`config.mk`:
```
export PLATFORM = asap7
export DESIGN_NAME = cache_system_nway
export DESIGN_NICKNAME = d
export VERILOG_FILES = /design/src/rtl/cache_pkg.sv /design/src/rtl/cache_repl_ctrl.sv /design/src/rtl/cache_system_nway.sv
export SDC_FILE = /design/constraint.sdc
export NUM_CORES = 1
export LEC_CHECK = 0
export BUFFER_PORTS_ARGS = -buffer_cell BUFx2_ASAP7_75t_R
export CAP_MARGIN = 25
export CORE_MARGIN = 1
export CORE_UTILIZATION = 42
export CORNER = TC
export DETAILED_ROUTE_END_ITERATION = 6
export PLACE_DENSITY = 0.6
export SLEW_MARGIN = 0
export SYNTH_ARGS = -nofsm -noshare
export SYNTH_HDL_FRONTEND = slang
export SYNTH_SLANG_ARGS = --single-unit
export TNS_END_PERCENT = 50
```
`constraint.sdc`:
```
# times in ps, capacitances in fF
create_clock -name clk -period 424 [get_ports clk]
set_input_delay 127.2 -clock clk [delete_from_list [all_inputs] [get_ports clk]]
set_output_delay 127.2 -clock clk [all_outputs]
set_load 5 [all_outputs]
```
`src/rtl/cache_pkg.sv`:
```
`default_nettype none
// ============================================================================
//  Module      : cache_pkg
//  Description : Shared FSM state encoding and replacement-policy constants
//                for the N-way read cache.
//  Revision    : 1.0 - initial release
// ============================================================================
package cache_pkg;

    localparam logic [1:0] c_st_idle   = 2'd0;
    localparam logic [1:0] c_st_lookup = 2'd1;
    localparam logic [1:0] c_st_fetch  = 2'd2;
    localparam logic [1:0] c_st_fill   = 2'd3;

    localparam int REPL_LRU = 0;
    localparam int REPL_RR  = 1;

    // A direct-mapped cache still needs a 1-bit way index to keep ports legal.
    function automatic int way_w(input int n);
        return (n > 1) ? $clog2(n) : 1;
    endfunction

endpackage
`default_nettype wire

```
`src/rtl/cache_repl_ctrl.sv`:
```
`default_nettype none
// ============================================================================
//  Module      : cache_repl_ctrl
//  Description : Per-set replacement state (true LRU ages or round-robin
//                pointer) and victim-way selection.
//  Revision    : 1.0 - initial release
// ============================================================================
module cache_repl_ctrl
    import cache_pkg::*;
#(
    parameter  int NUM_WAYS    = 2,
    parameter  int NUM_SETS    = 16,
    parameter  int REPL_POLICY = REPL_LRU,
    localparam int IDX_W       = $clog2(NUM_SETS),
    localparam int WAY_W       = way_w(NUM_WAYS)
) (
    input  logic                clk,
    input  logic                rst,
    input  logic [IDX_W-1:0]    set_idx,
    input  logic [NUM_WAYS-1:0] valid_bits,
    input  logic                touch,
    input  logic [WAY_W-1:0]    touch_way,
    input  logic                advance,
    output logic [WAY_W-1:0]    victim
);

    logic [WAY_W-1:0] w_policy_way;
    logic [WAY_W-1:0] w_free_way;
    logic             w_any_free;

    // Descending scan so the lowest-numbered invalid way wins.
    always_comb begin
        w_any_free = 1'b0;
        w_free_way = '0;
        for (int w = NUM_WAYS - 1; w >= 0; w--) begin
            if (!valid_bits[w]) begin
                w_any_free = 1'b1;
                w_free_way = WAY_W'(w);
            end
        end
    end

    assign victim = w_any_free ? w_free_way : w_policy_way;

    if (NUM_WAYS == 1) begin : g_direct
        logic w_unused;
        assign w_unused     = &{1'b0, clk, rst, set_idx, touch, touch_way, advance};
        assign w_policy_way = '0;
    end else if (REPL_POLICY == REPL_RR) begin : g_rr
        logic             w_unused;
        logic [WAY_W-1:0] r_ptr [NUM_SETS];

        assign w_unused = &{1'b0, touch, touch_way};

        always_ff @(posedge clk) begin
            if (rst) begin
                for (int s = 0; s < NUM_SETS; s++) r_ptr[s] <= '0;
            end else if (advance) begin
                r_ptr[set_idx] <= r_ptr[set_idx] + WAY_W'(1);
            end
        end

        assign w_policy_way = r_ptr[set_idx];
    end else begin : g_lru
        logic             w_unused;
        logic [WAY_W-1:0] r_age [NUM_SETS][NUM_WAYS];

        assign w_unused = &{1'b0, advance};

        always_ff @(posedge clk) begin
            if (rst) begin
                for (int s = 0; s < NUM_SETS; s++)
                    for (int w = 0; w < NUM_WAYS; w++)
                        r_age[s][w] <= WAY_W'(w);
            end else if (touch) begin
                for (int w = 0; w < NUM_WAYS; w++) begin
                    if (WAY_W'(w) == touch_way)
                        r_age[set_idx][w] <= '0;
                    else if (r_age[set_idx][w] < r_age[set_idx][touch_way])
                        r_age[set_idx][w] <= r_age[set_idx][w] + WAY_W'(1);
                end
            end
        end

        always_comb begin
            w_policy_way = '0;
            for (int w = 0; w < NUM_WAYS; w++)
                if (r_age[set_idx][w] == WAY_W'(NUM_WAYS - 1))
                    w_policy_way = WAY_W'(w);
        end
    end

endmodule
`default_nettype wire

```
`src/rtl/cache_system_nway.sv`:
```
`default_nettype none
// ============================================================================
//  Module      : cache_system_nway
//  Description : Set-associative one-word-line read cache with backing fetch
//                interface and access/hit statistics.
//  Revision    : 1.0 - initial release
// ============================================================================
module cache_system_nway
    import cache_pkg::*;
#(
    parameter int ADDR_WIDTH  = 11,
    parameter int DATA_WIDTH  = 32,
    parameter int NUM_WAYS    = 2,
    parameter int NUM_SETS    = 16,
    parameter int REPL_POLICY = REPL_LRU,
    parameter int CNT_WIDTH   = 16
) (
    input  logic                  clk,
    input  logic                  rst,
    input  logic                  read,
    input  logic [ADDR_WIDTH-1:0] addr,
    output logic [DATA_WIDTH-1:0] read_data,
    output logic                  hit,
    output logic                  done,
    output logic                  busy,
    output logic                  mem_req,
    output logic [ADDR_WIDTH-1:0] mem_addr,
    input  logic [DATA_WIDTH-1:0] mem_rdata,
    input  logic                  mem_ready,
    input  logic                  clear_stats,
    output logic [CNT_WIDTH-1:0]  access_count,
    output logic [CNT_WIDTH-1:0]  hit_count
);

    localparam int c_idx_w = $clog2(NUM_SETS);
    localparam int c_tag_w = ADDR_WIDTH - c_idx_w;
    localparam int c_way_w = way_w(NUM_WAYS);

    logic [1:0]            r_state;
    logic [ADDR_WIDTH-1:0] r_addr;
    logic [DATA_WIDTH-1:0] r_fill_data;
    logic [DATA_WIDTH-1:0] r_read_data;
    logic                  r_hit;
    logic                  r_done;
    logic                  r_busy;
    logic                  r_mem_req;
    logic [ADDR_WIDTH-1:0] r_mem_addr;
    logic [CNT_WIDTH-1:0]  r_access_count;
    logic [CNT_WIDTH-1:0]  r_hit_count;

    logic [NUM_WAYS-1:0]   r_valid [NUM_SETS];
    logic [c_tag_w-1:0]    r_tag   [NUM_SETS][NUM_WAYS];
    logic [DATA_WIDTH-1:0] r_data  [NUM_SETS][NUM_WAYS];

    logic [c_idx_w-1:0]    w_idx;
    logic [c_tag_w-1:0]    w_tag;
    logic                  w_hit;
    logic [c_way_w-1:0]    w_hit_way;
    logic [DATA_WIDTH-1:0] w_hit_data;
    logic [c_way_w-1:0]    w_victim;
    logic                  w_fill;
    logic                  w_touch;
    logic [c_way_w-1:0]    w_touch_way;
    logic                  w_advance;

    assign w_idx = r_addr[c_idx_w-1:0];
    assign w_tag = r_addr[ADDR_WIDTH-1:c_idx_w];

    always_comb begin
        w_hit      = 1'b0;
        w_hit_way  = '0;
        w_hit_data = '0;
        for (int w = 0; w < NUM_WAYS; w++) begin
            if (r_valid[w_idx][w] && r_tag[w_idx][w] == w_tag) begin
                w_hit      = 1'b1;
                w_hit_way  = c_way_w'(w);
                w_hit_data = r_data[w_idx][w];
            end
        end
    end

    assign w_fill      = (r_state == c_st_fill);
    assign w_touch     = w_fill || (r_state == c_st_lookup && w_hit);
    assign w_touch_way = w_fill ? w_victim : w_hit_way;
    // Round-robin only moves when a live line was evicted.
    assign w_advance   = w_fill && r_valid[w_idx][w_victim];

    cache_repl_ctrl #(
        .NUM_WAYS    (NUM_WAYS),
        .NUM_SETS    (NUM_SETS),
        .REPL_POLICY (REPL_POLICY)
    ) u_repl (
        .clk        (clk),
        .rst        (rst),
        .set_idx    (w_idx),
        .valid_bits (r_valid[w_idx]),
        .touch      (w_touch),
        .touch_way  (w_touch_way),
        .advance    (w_advance),
        .victim     (w_victim)
    );

    always_ff @(posedge clk) begin
        if (rst) begin
            r_state     <= c_st_idle;
            r_addr      <= '0;
            r_fill_data <= '0;
            r_read_data <= '0;
            r_hit       <= 1'b0;
            r_done      <= 1'b0;
            r_busy      <= 1'b0;
            r_mem_req   <= 1'b0;
            r_mem_addr  <= '0;
            for (int s = 0; s < NUM_SETS; s++) r_valid[s] <= '0;
        end else begin
            r_done <= 1'b0;
            case (r_state)
                c_st_idle: begin
                    // busy stays up through the done cycle, then drops.
                    if (r_done) begin
                        r_busy <= 1'b0;
                    end else if (read && !r_busy) begin
                        r_addr  <= addr;
                        r_busy  <= 1'b1;
                        r_state <= c_st_lookup;
                    end
                end
                c_st_lookup: begin
                    if (w_hit) begin
                        r_read_data <= w_hit_data;
                        r_hit       <= 1'b1;
                        r_done      <= 1'b1;
                        r_state     <= c_st_idle;
                    end else begin
                        r_mem_req  <= 1'b1;
                        r_mem_addr <= r_addr;
                        r_state    <= c_st_fetch;
                    end
                end
                c_st_fetch: begin
                    if (mem_ready) begin
                        r_fill_data <= mem_rdata;
                        r_mem_req   <= 1'b0;
                        r_state     <= c_st_fill;
                    end
                end
                c_st_fill: begin
                    r_valid[w_idx][w_victim] <= 1'b1;
                    r_read_data <= r_fill_data;
                    r_hit       <= 1'b0;
                    r_done      <= 1'b1;
                    r_state     <= c_st_idle;
                end
                default: r_state <= c_st_idle;
            endcase
        end
    end

    always_ff @(posedge clk) begin
        if (!rst && w_fill) begin
            r_tag[w_idx][w_victim]  <= w_tag;
            r_data[w_idx][w_victim] <= r_fill_data;
        end
    end

    always_ff @(posedge clk) begin
        if (rst || clear_stats) begin
            r_access_count <= '0;
            r_hit_count    <= '0;
        end else if (r_done) begin
            if (~&r_access_count) r_access_count <= r_access_count + CNT_WIDTH'(1);
            if (r_hit && ~&r_hit_count) r_hit_count <= r_hit_count + CNT_WIDTH'(1);
        end
    end

    assign read_data    = r_read_data;
    assign hit          = r_hit;
    assign done         = r_done;
    assign busy         = r_busy;
    assign mem_req      = r_mem_req;
    assign mem_addr     = r_mem_addr;
    assign access_count = r_access_count;
    assign hit_count    = r_hit_count;

endmodule
`default_nettype wire
```
==> impl_metrics.env, run 1 <==
export IMPL_numCtsBuffers=79
export IMPL_dp_hpwl_um=17160
export IMPL_yosysTopAreaCell="DFFHQNx1"
export IMPL_violations="max-slew violations, negative setup slack"
export IMPL_synth_nets=7841
export IMPL_gp_congestion=0.5972
export IMPL_path_class="reg2reg"
export IMPL_chipHeight_um=50.69
export IMPL_final_cell_area_um2=1078
export IMPL_yosysUniqueCellTypes=43
export IMPL_clk_pin_slew_ps=16
export IMPL_skew_ps=13.53
export IMPL_placed_area_um2=1026
export IMPL_overflow=0
export IMPL_wl_m2_um=10570
export IMPL_maxCapViolations=0
export IMPL_diodes=0
export IMPL_synth_area_um2=995.5
export IMPL_drt_first_pass_iters=6
export IMPL_hold_buffers=0
export IMPL_cts_tree="built"
export IMPL_slew_headroom=-0.3617
export IMPL_viasPerCell=8.504
export IMPL_dieArea_um2=2569
export IMPL_rsz0062_at_grt="yes"
export IMPL_wl_per_cell_um=3.087
export IMPL_clk_latency_ps=103
export IMPL_stdcell_count=8335
export IMPL_clockBufferDepth=3
export IMPL_timing_setup_tns_ps=-90439
export IMPL_ir_drop_v=0.007681
export IMPL_crit_arrival_ps=681
export IMPL_timing_fmax_mhz=1674
export IMPL_p_leak_nw=1231
export IMPL_power_density_nw_per_um2=9031
export IMPL_status="finished with violations"
export IMPL_fp_coreArea_um2=2365
export IMPL_synth_top_area_frac=0.4218
export IMPL_drt_iter0_drc=1517
export IMPL_worst_pin_slew_ps=435.7
export IMPL_synth_area_top_cells="DFFHQNx1 (42%), NAND2x1 (11%), OA21x2 (11%)"
export IMPL_routed_wirelength_um=25730
export IMPL_synthCells=7793
export IMPL_drc=0
export IMPL_worst_slack_ps=-173.4
export IMPL_crit_fanout=150
export IMPL_grt_max_degree=151
export IMPL_grt_usage=0.1161
export IMPL_port_buffers=126
export IMPL_dp_cells=8168
export IMPL_ys_warn_count=1
export IMPL_fillCellCount=11382
export IMPL_hold_viol=0
export IMPL_grt_pass1_wl_um=37270
export IMPL_finalCriticalPeriod_ps=597.4
export IMPL_dp_slack_ps=-90.64
export IMPL_die_x_um=50.69
export IMPL_vias=70882
export IMPL_drive_above_1_share=0.3737
export IMPL_synth_seq_cells=1440
export IMPL_wl_m3_um=12170
export IMPL_initial_utilization=0.4210
export IMPL_hold_class="in2reg"
export IMPL_drv_slew=127
export IMPL_ant_nets=0
export IMPL_m4WireLength_um=2446
export IMPL_boundaryPins=127
export IMPL_critPathLaunchType="flop"
export IMPL_crit_path_end_kind="flop"
export IMPL_clkSinkCount=1440
export IMPL_whs_ps=41.02
export IMPL_nNetsFinal=7875
export IMPL_power_mw=9.731
export IMPL_fin_util=0.4557
export IMPL_avgSynthCellArea_um2=0.1277
export IMPL_yosysSeqAreaShare=0.4218
export IMPL_required_ps=507
export IMPL_cts_root_buffer="BUFx16f"
export IMPL_htreeDepth=3
export IMPL_syn_to_final_growth_pct=8.241
export IMPL_first_global_vias=61438
export IMPL_rows=180
export IMPL_setup_viol=1356
export IMPL_fin_crit_sh=1.409
-- sequential cells by signal (all words and copies together), names as in the netlist, 16 cells and up, named ones only --
signal and cells:
r_fill_data 32, hit_count 16, r_tag 224, u_repl.g_lru.r_age 32, r_valid 32, access_count 16
read_data 32, r_data 1024
-- logic make-up after synthesis --
group,count (synthesis),synth area share
AOI/OAI and AO/OA,2661,0.2812
buffers and inverters,1274,0.08120
DFF,1440,0.4218
and+or+nand+nor,2411,0.2147
xor gates and xnor gates,7,0.001128
-- power by group --
part           leakage [nW]  internal [mW]  switching (mW)
clock                  69.2           2.24            1.46
sequential              309           4.29           0.114
combinational           852          0.802           0.822
total                  1230           7.34            2.39
-- critical path: stages, from the launching register on --
cell,delay [ps]
DFFHQNx3,83
BUFx12f,32
BUFx3,29
BUFx12f,23
AND2x2,79
AO21x1,24
AO21x1,20
AO21x1,22
OA211x2,36
NOR2x1,17
AND3x1,29
OA21x2,26
OA21x2,22
-- per-layer routing --
layer | track usage | part of all wire | up-vias
M4 | 0.02224 | 0.095 | 341
M7 | 0 | 0 | -
M5 | 0.01827 | 0.021 | 0
M3 | 0.2311 | 0.47 | 3929
M6 | 0 | 0 | 0
M2 | 0.2944 | 0.41 | 40306
M1 | - | - | 26306
-- area by class of cell --
class,instances,area [um^2],area share
tap,451,13.15,0.01220
inverter,476,21.14,0.01962
multi-input combinational,5079,496.6,0.4609
clock buffer,129,42.73,0.03966
sequential,1440,420.0,0.3898
clock inverter,9,1.268,0.001177
timing repair buffer,751,82.61,0.07666
-- repair_timing --
item | in CTS | in global routing
pin swaps | 14 | 34
endpoints found under the hold margin | 0 | 0
setup endpoints to repair | 1359 | 1359
resized for setup | 59 | 36
gates cloned | 6 | 8
setup buffers | 8 | 7
-- worst paths after layout --
check	startpoint	endpoint	slack, ps	cells after the start
worst max-delay path	flop	read_data[31]	-173	12
worst min-delay path	clear_stats	access_count[15]	41	2
worst max register to register	flop	read_data[31]	-173	12
worst min register to register	r_data[2][37]	r_data[2][37]	52	1
-- cell usage after synthesis (all sizes together) --
master / count
DFFHQN: 1440
NAND2: 1296
OA21: 1052
BUF: 798
AO21: 666
OA211: 509
INV: 476
AND3: 371
AND2: 328
AOI21: 277
OR3: 156
OR2: 94
NOR2: 69
AND4: 44
OAI21: 40
OR4: 27
AO221: 24
AO32: 20
AOI22: 17
OA31: 17
AO22: 14
OR5: 10
AND5: 8
OAI22: 8
XNOR2: 7
NOR3: 5
OA33: 5
AOI211: 4
AO31: 3
AO33: 3
NAND3: 3
AOI221: 1
OA22: 1
-- cells in the final DEF, fill, tap and decap left out, types with 7 or more instances in the layout --
master | synthesis | routed
AND2x2 | 326 | 322
AND3x1 | 370 | 366
AND4x1 | 44 | 43
AO21x1 | 664 | 664
AO221x1 | 24 | 24
AO22x1 | 14 | 13
AO32x1 | 20 | 20
AOI21x1 | 277 | 277
AOI22x1 | 17 | 17
BUFx10 | 0 | 27
BUFx12f | 1 | 21
BUFx16f | 0 | 11
BUFx2 | 745 | 145
BUFx24 | 0 | 79
BUFx3 | 34 | 356
BUFx4f | 7 | 14
BUFx6f | 11 | 222
DFFHQNx1 | 1440 | 1436
INVx1 | 473 | 471
INVx3 | 0 | 7
NAND2x1 | 1292 | 1283
NAND2x2 | 4 | 13
NOR2x1 | 69 | 67
OA211x2 | 509 | 509
OA21x2 | 1052 | 1052
OA31x2 | 17 | 17
OAI21x1 | 40 | 40
OAI22x1 | 8 | 8
OR2x2 | 94 | 94
OR3x1 | 156 | 156
OR4x1 | 27 | 27
OR5x1 | 10 | 10
XNOR2x2 | 7 | 7
Power figures use the tool's default switching activity.
==> run 2: changes to the inputs <==
RECOVER_POWER = 100   (was not set)
==> impl_metrics.env, run 2 (synthesis results as in run 1) <==
export IMPL_status="finished with violations"
export IMPL_violations="max-slew violations, negative setup slack"
export IMPL_largest_reg_flops=1024
export IMPL_grt_max_degree=151
export IMPL_worst_hold_path_num_cells=2
export IMPL_power_density_nw_per_um2=9032
export IMPL_worst_pin_slew_ps=435.7
export IMPL_crit_end="read_data[31]"
export IMPL_finalCriticalPeriod_ps=597.4
export IMPL_die_x_um=50.69
export IMPL_ir_drop_v=0.007681
export IMPL_numCtsBuffers=79
export IMPL_setup_viol=1356
export IMPL_power_mw=9.730
export IMPL_dp_slack_ps=-90.64
export IMPL_final_common_cell="DFFHQNx1"
export IMPL_wl_m3_um=12180
export IMPL_clkSinkCount=1440
export IMPL_critPathLaunchType="flop"
export IMPL_clk_latency_ps=103
export IMPL_timing_fmax_mhz=1674
export IMPL_stdcell_count=8335
export IMPL_nNetsFinal=7875
export IMPL_path_class="reg2reg"
export IMPL_rsz0062_at_grt="yes"
export IMPL_cts_root_buffer="BUFx16f"
export IMPL_hold_class="in2reg"
export IMPL_cts_tree="built"
export IMPL_drv_slew=127
export IMPL_syn_to_final_growth_pct=8.213
export IMPL_timing_setup_tns_ps=-90405
export IMPL_crit_path_end_kind="flop"
export IMPL_initial_utilization=0.4210
export IMPL_final_cell_mix="DFFHQNx1 (1,436), NAND2x1 (1,283), OA21x2 (1,052), AO21x1 (664), OA211x2 (509)"
export IMPL_wl_per_cell_um=3.087
export IMPL_gp_congestion=0.5972
export IMPL_grt_usage=0.1161
export IMPL_diodes=0
export IMPL_vias=70867
export IMPL_htreeDepth=3
export IMPL_whs_ps=40.99
export IMPL_grt_pass1_wl_um=37270
export IMPL_worst_slack_ps=-173.4
export IMPL_first_global_vias=61438
export IMPL_fillCellCount=11384
export IMPL_hold_viol=0
export IMPL_dp_cells=8168
export IMPL_final_cell_area_um2=1077
export IMPL_r2r_setup_slack_ps=-173
export IMPL_fin_util=0.4556
export IMPL_drt_iter0_drc=1533
export IMPL_largestRegisters="r_data: 1024 flops, r_tag: 224 flops"
export IMPL_clk_pin_slew_ps=16
export IMPL_r2r_cells=12
export IMPL_dp_hpwl_um=17160
export IMPL_drt_first_pass_iters=6
export IMPL_wl_m2_um=10570
export IMPL_crit_fanout=150
export IMPL_boundaryPins=127
export IMPL_slew_headroom=-0.3617
export IMPL_skew_ps=13.53
export IMPL_fin_crit_sh=1.409
export IMPL_clockBufferDepth=3
export IMPL_dieArea_um2=2569
export IMPL_chipHeight_um=50.69
export IMPL_crit_arrival_ps=681
export IMPL_placed_area_um2=1026
export IMPL_hold_buffers=0
export IMPL_top_register="r_data"
export IMPL_drc=0
export IMPL_viasPerCell=8.502
export IMPL_maxCapViolations=0
export IMPL_overflow=0
export IMPL_p_leak_nw=1230
export IMPL_required_ps=507
export IMPL_port_buffers=126
export IMPL_drive_above_1_share=0.3737
export IMPL_routed_wirelength_um=25730
export IMPL_m4WireLength_um=2447
export IMPL_rows=180
export IMPL_r2r_end="read_data[31]"
export IMPL_fp_coreArea_um2=2365
export IMPL_ant_nets=0
run 2: changes by cell type in the layout (fill, tap and decap cells not counted):
cell / change
BUFx2: +7
BUFx3: -4
BUFx6f: -3
run 2: critical path: stages, from the launching register on:
cell      delay, ps
DFFHQNx3         83
BUFx12f          32
BUFx3            29
BUFx12f          23
AND2x2           79
AO21x1           24
AO21x1           20
AO21x1           22
OA211x2          36
NOR2x1           17
AND3x1           29
OA21x2           26
OA21x2           22
run 2: final cells by class:
class	count	area, um^2	share of cell area
clock buffers	129	42.73	0.03967
clock inverters	9	1.268	0.001177
inverters	476	21.14	0.01962
multi-input cells	5079	496.6	0.4610
flip-flops and latches	1440	420.0	0.3899
well taps	451	13.15	0.01221
repair buffers	751	82.33	0.07643
run 2: routing by layer:
metal  track usage  part of all wire  vias up
M6               0                 0        0
M7               0                 0        -
M3          0.2311              0.47     3919
M2          0.2944              0.41    40301
M5         0.01827             0.021        0
M1               -                 -    26306
M4         0.02224             0.095      341
run 2: how the worst min path moves through the flow:
stage | from | endpoint
after floorplan | r_data[0][20] | r_data[0][20]
after global placement | r_data[0][12] | r_data[0][12]
after detailed placement | r_data[0][20] | r_data[0][20]
after CTS | clear_stats | access_count[15]
after global routing | clear_stats | access_count[15]
final | clear_stats | access_count[15]
run 2: repair_timing:
item / 4_1_cts / 5_1_grt
gates cloned: 6 / 8
setup buffers: 8 / 7
pin swaps: 14 / 34
endpoints found under the setup margin: 1359 / 1359
gates resized for setup: 59 / 36
run 2: power by group:
part           switching (mW)  internal, mW
sequential              0.114          4.29
combinational           0.822         0.801
clock                    1.46          2.24
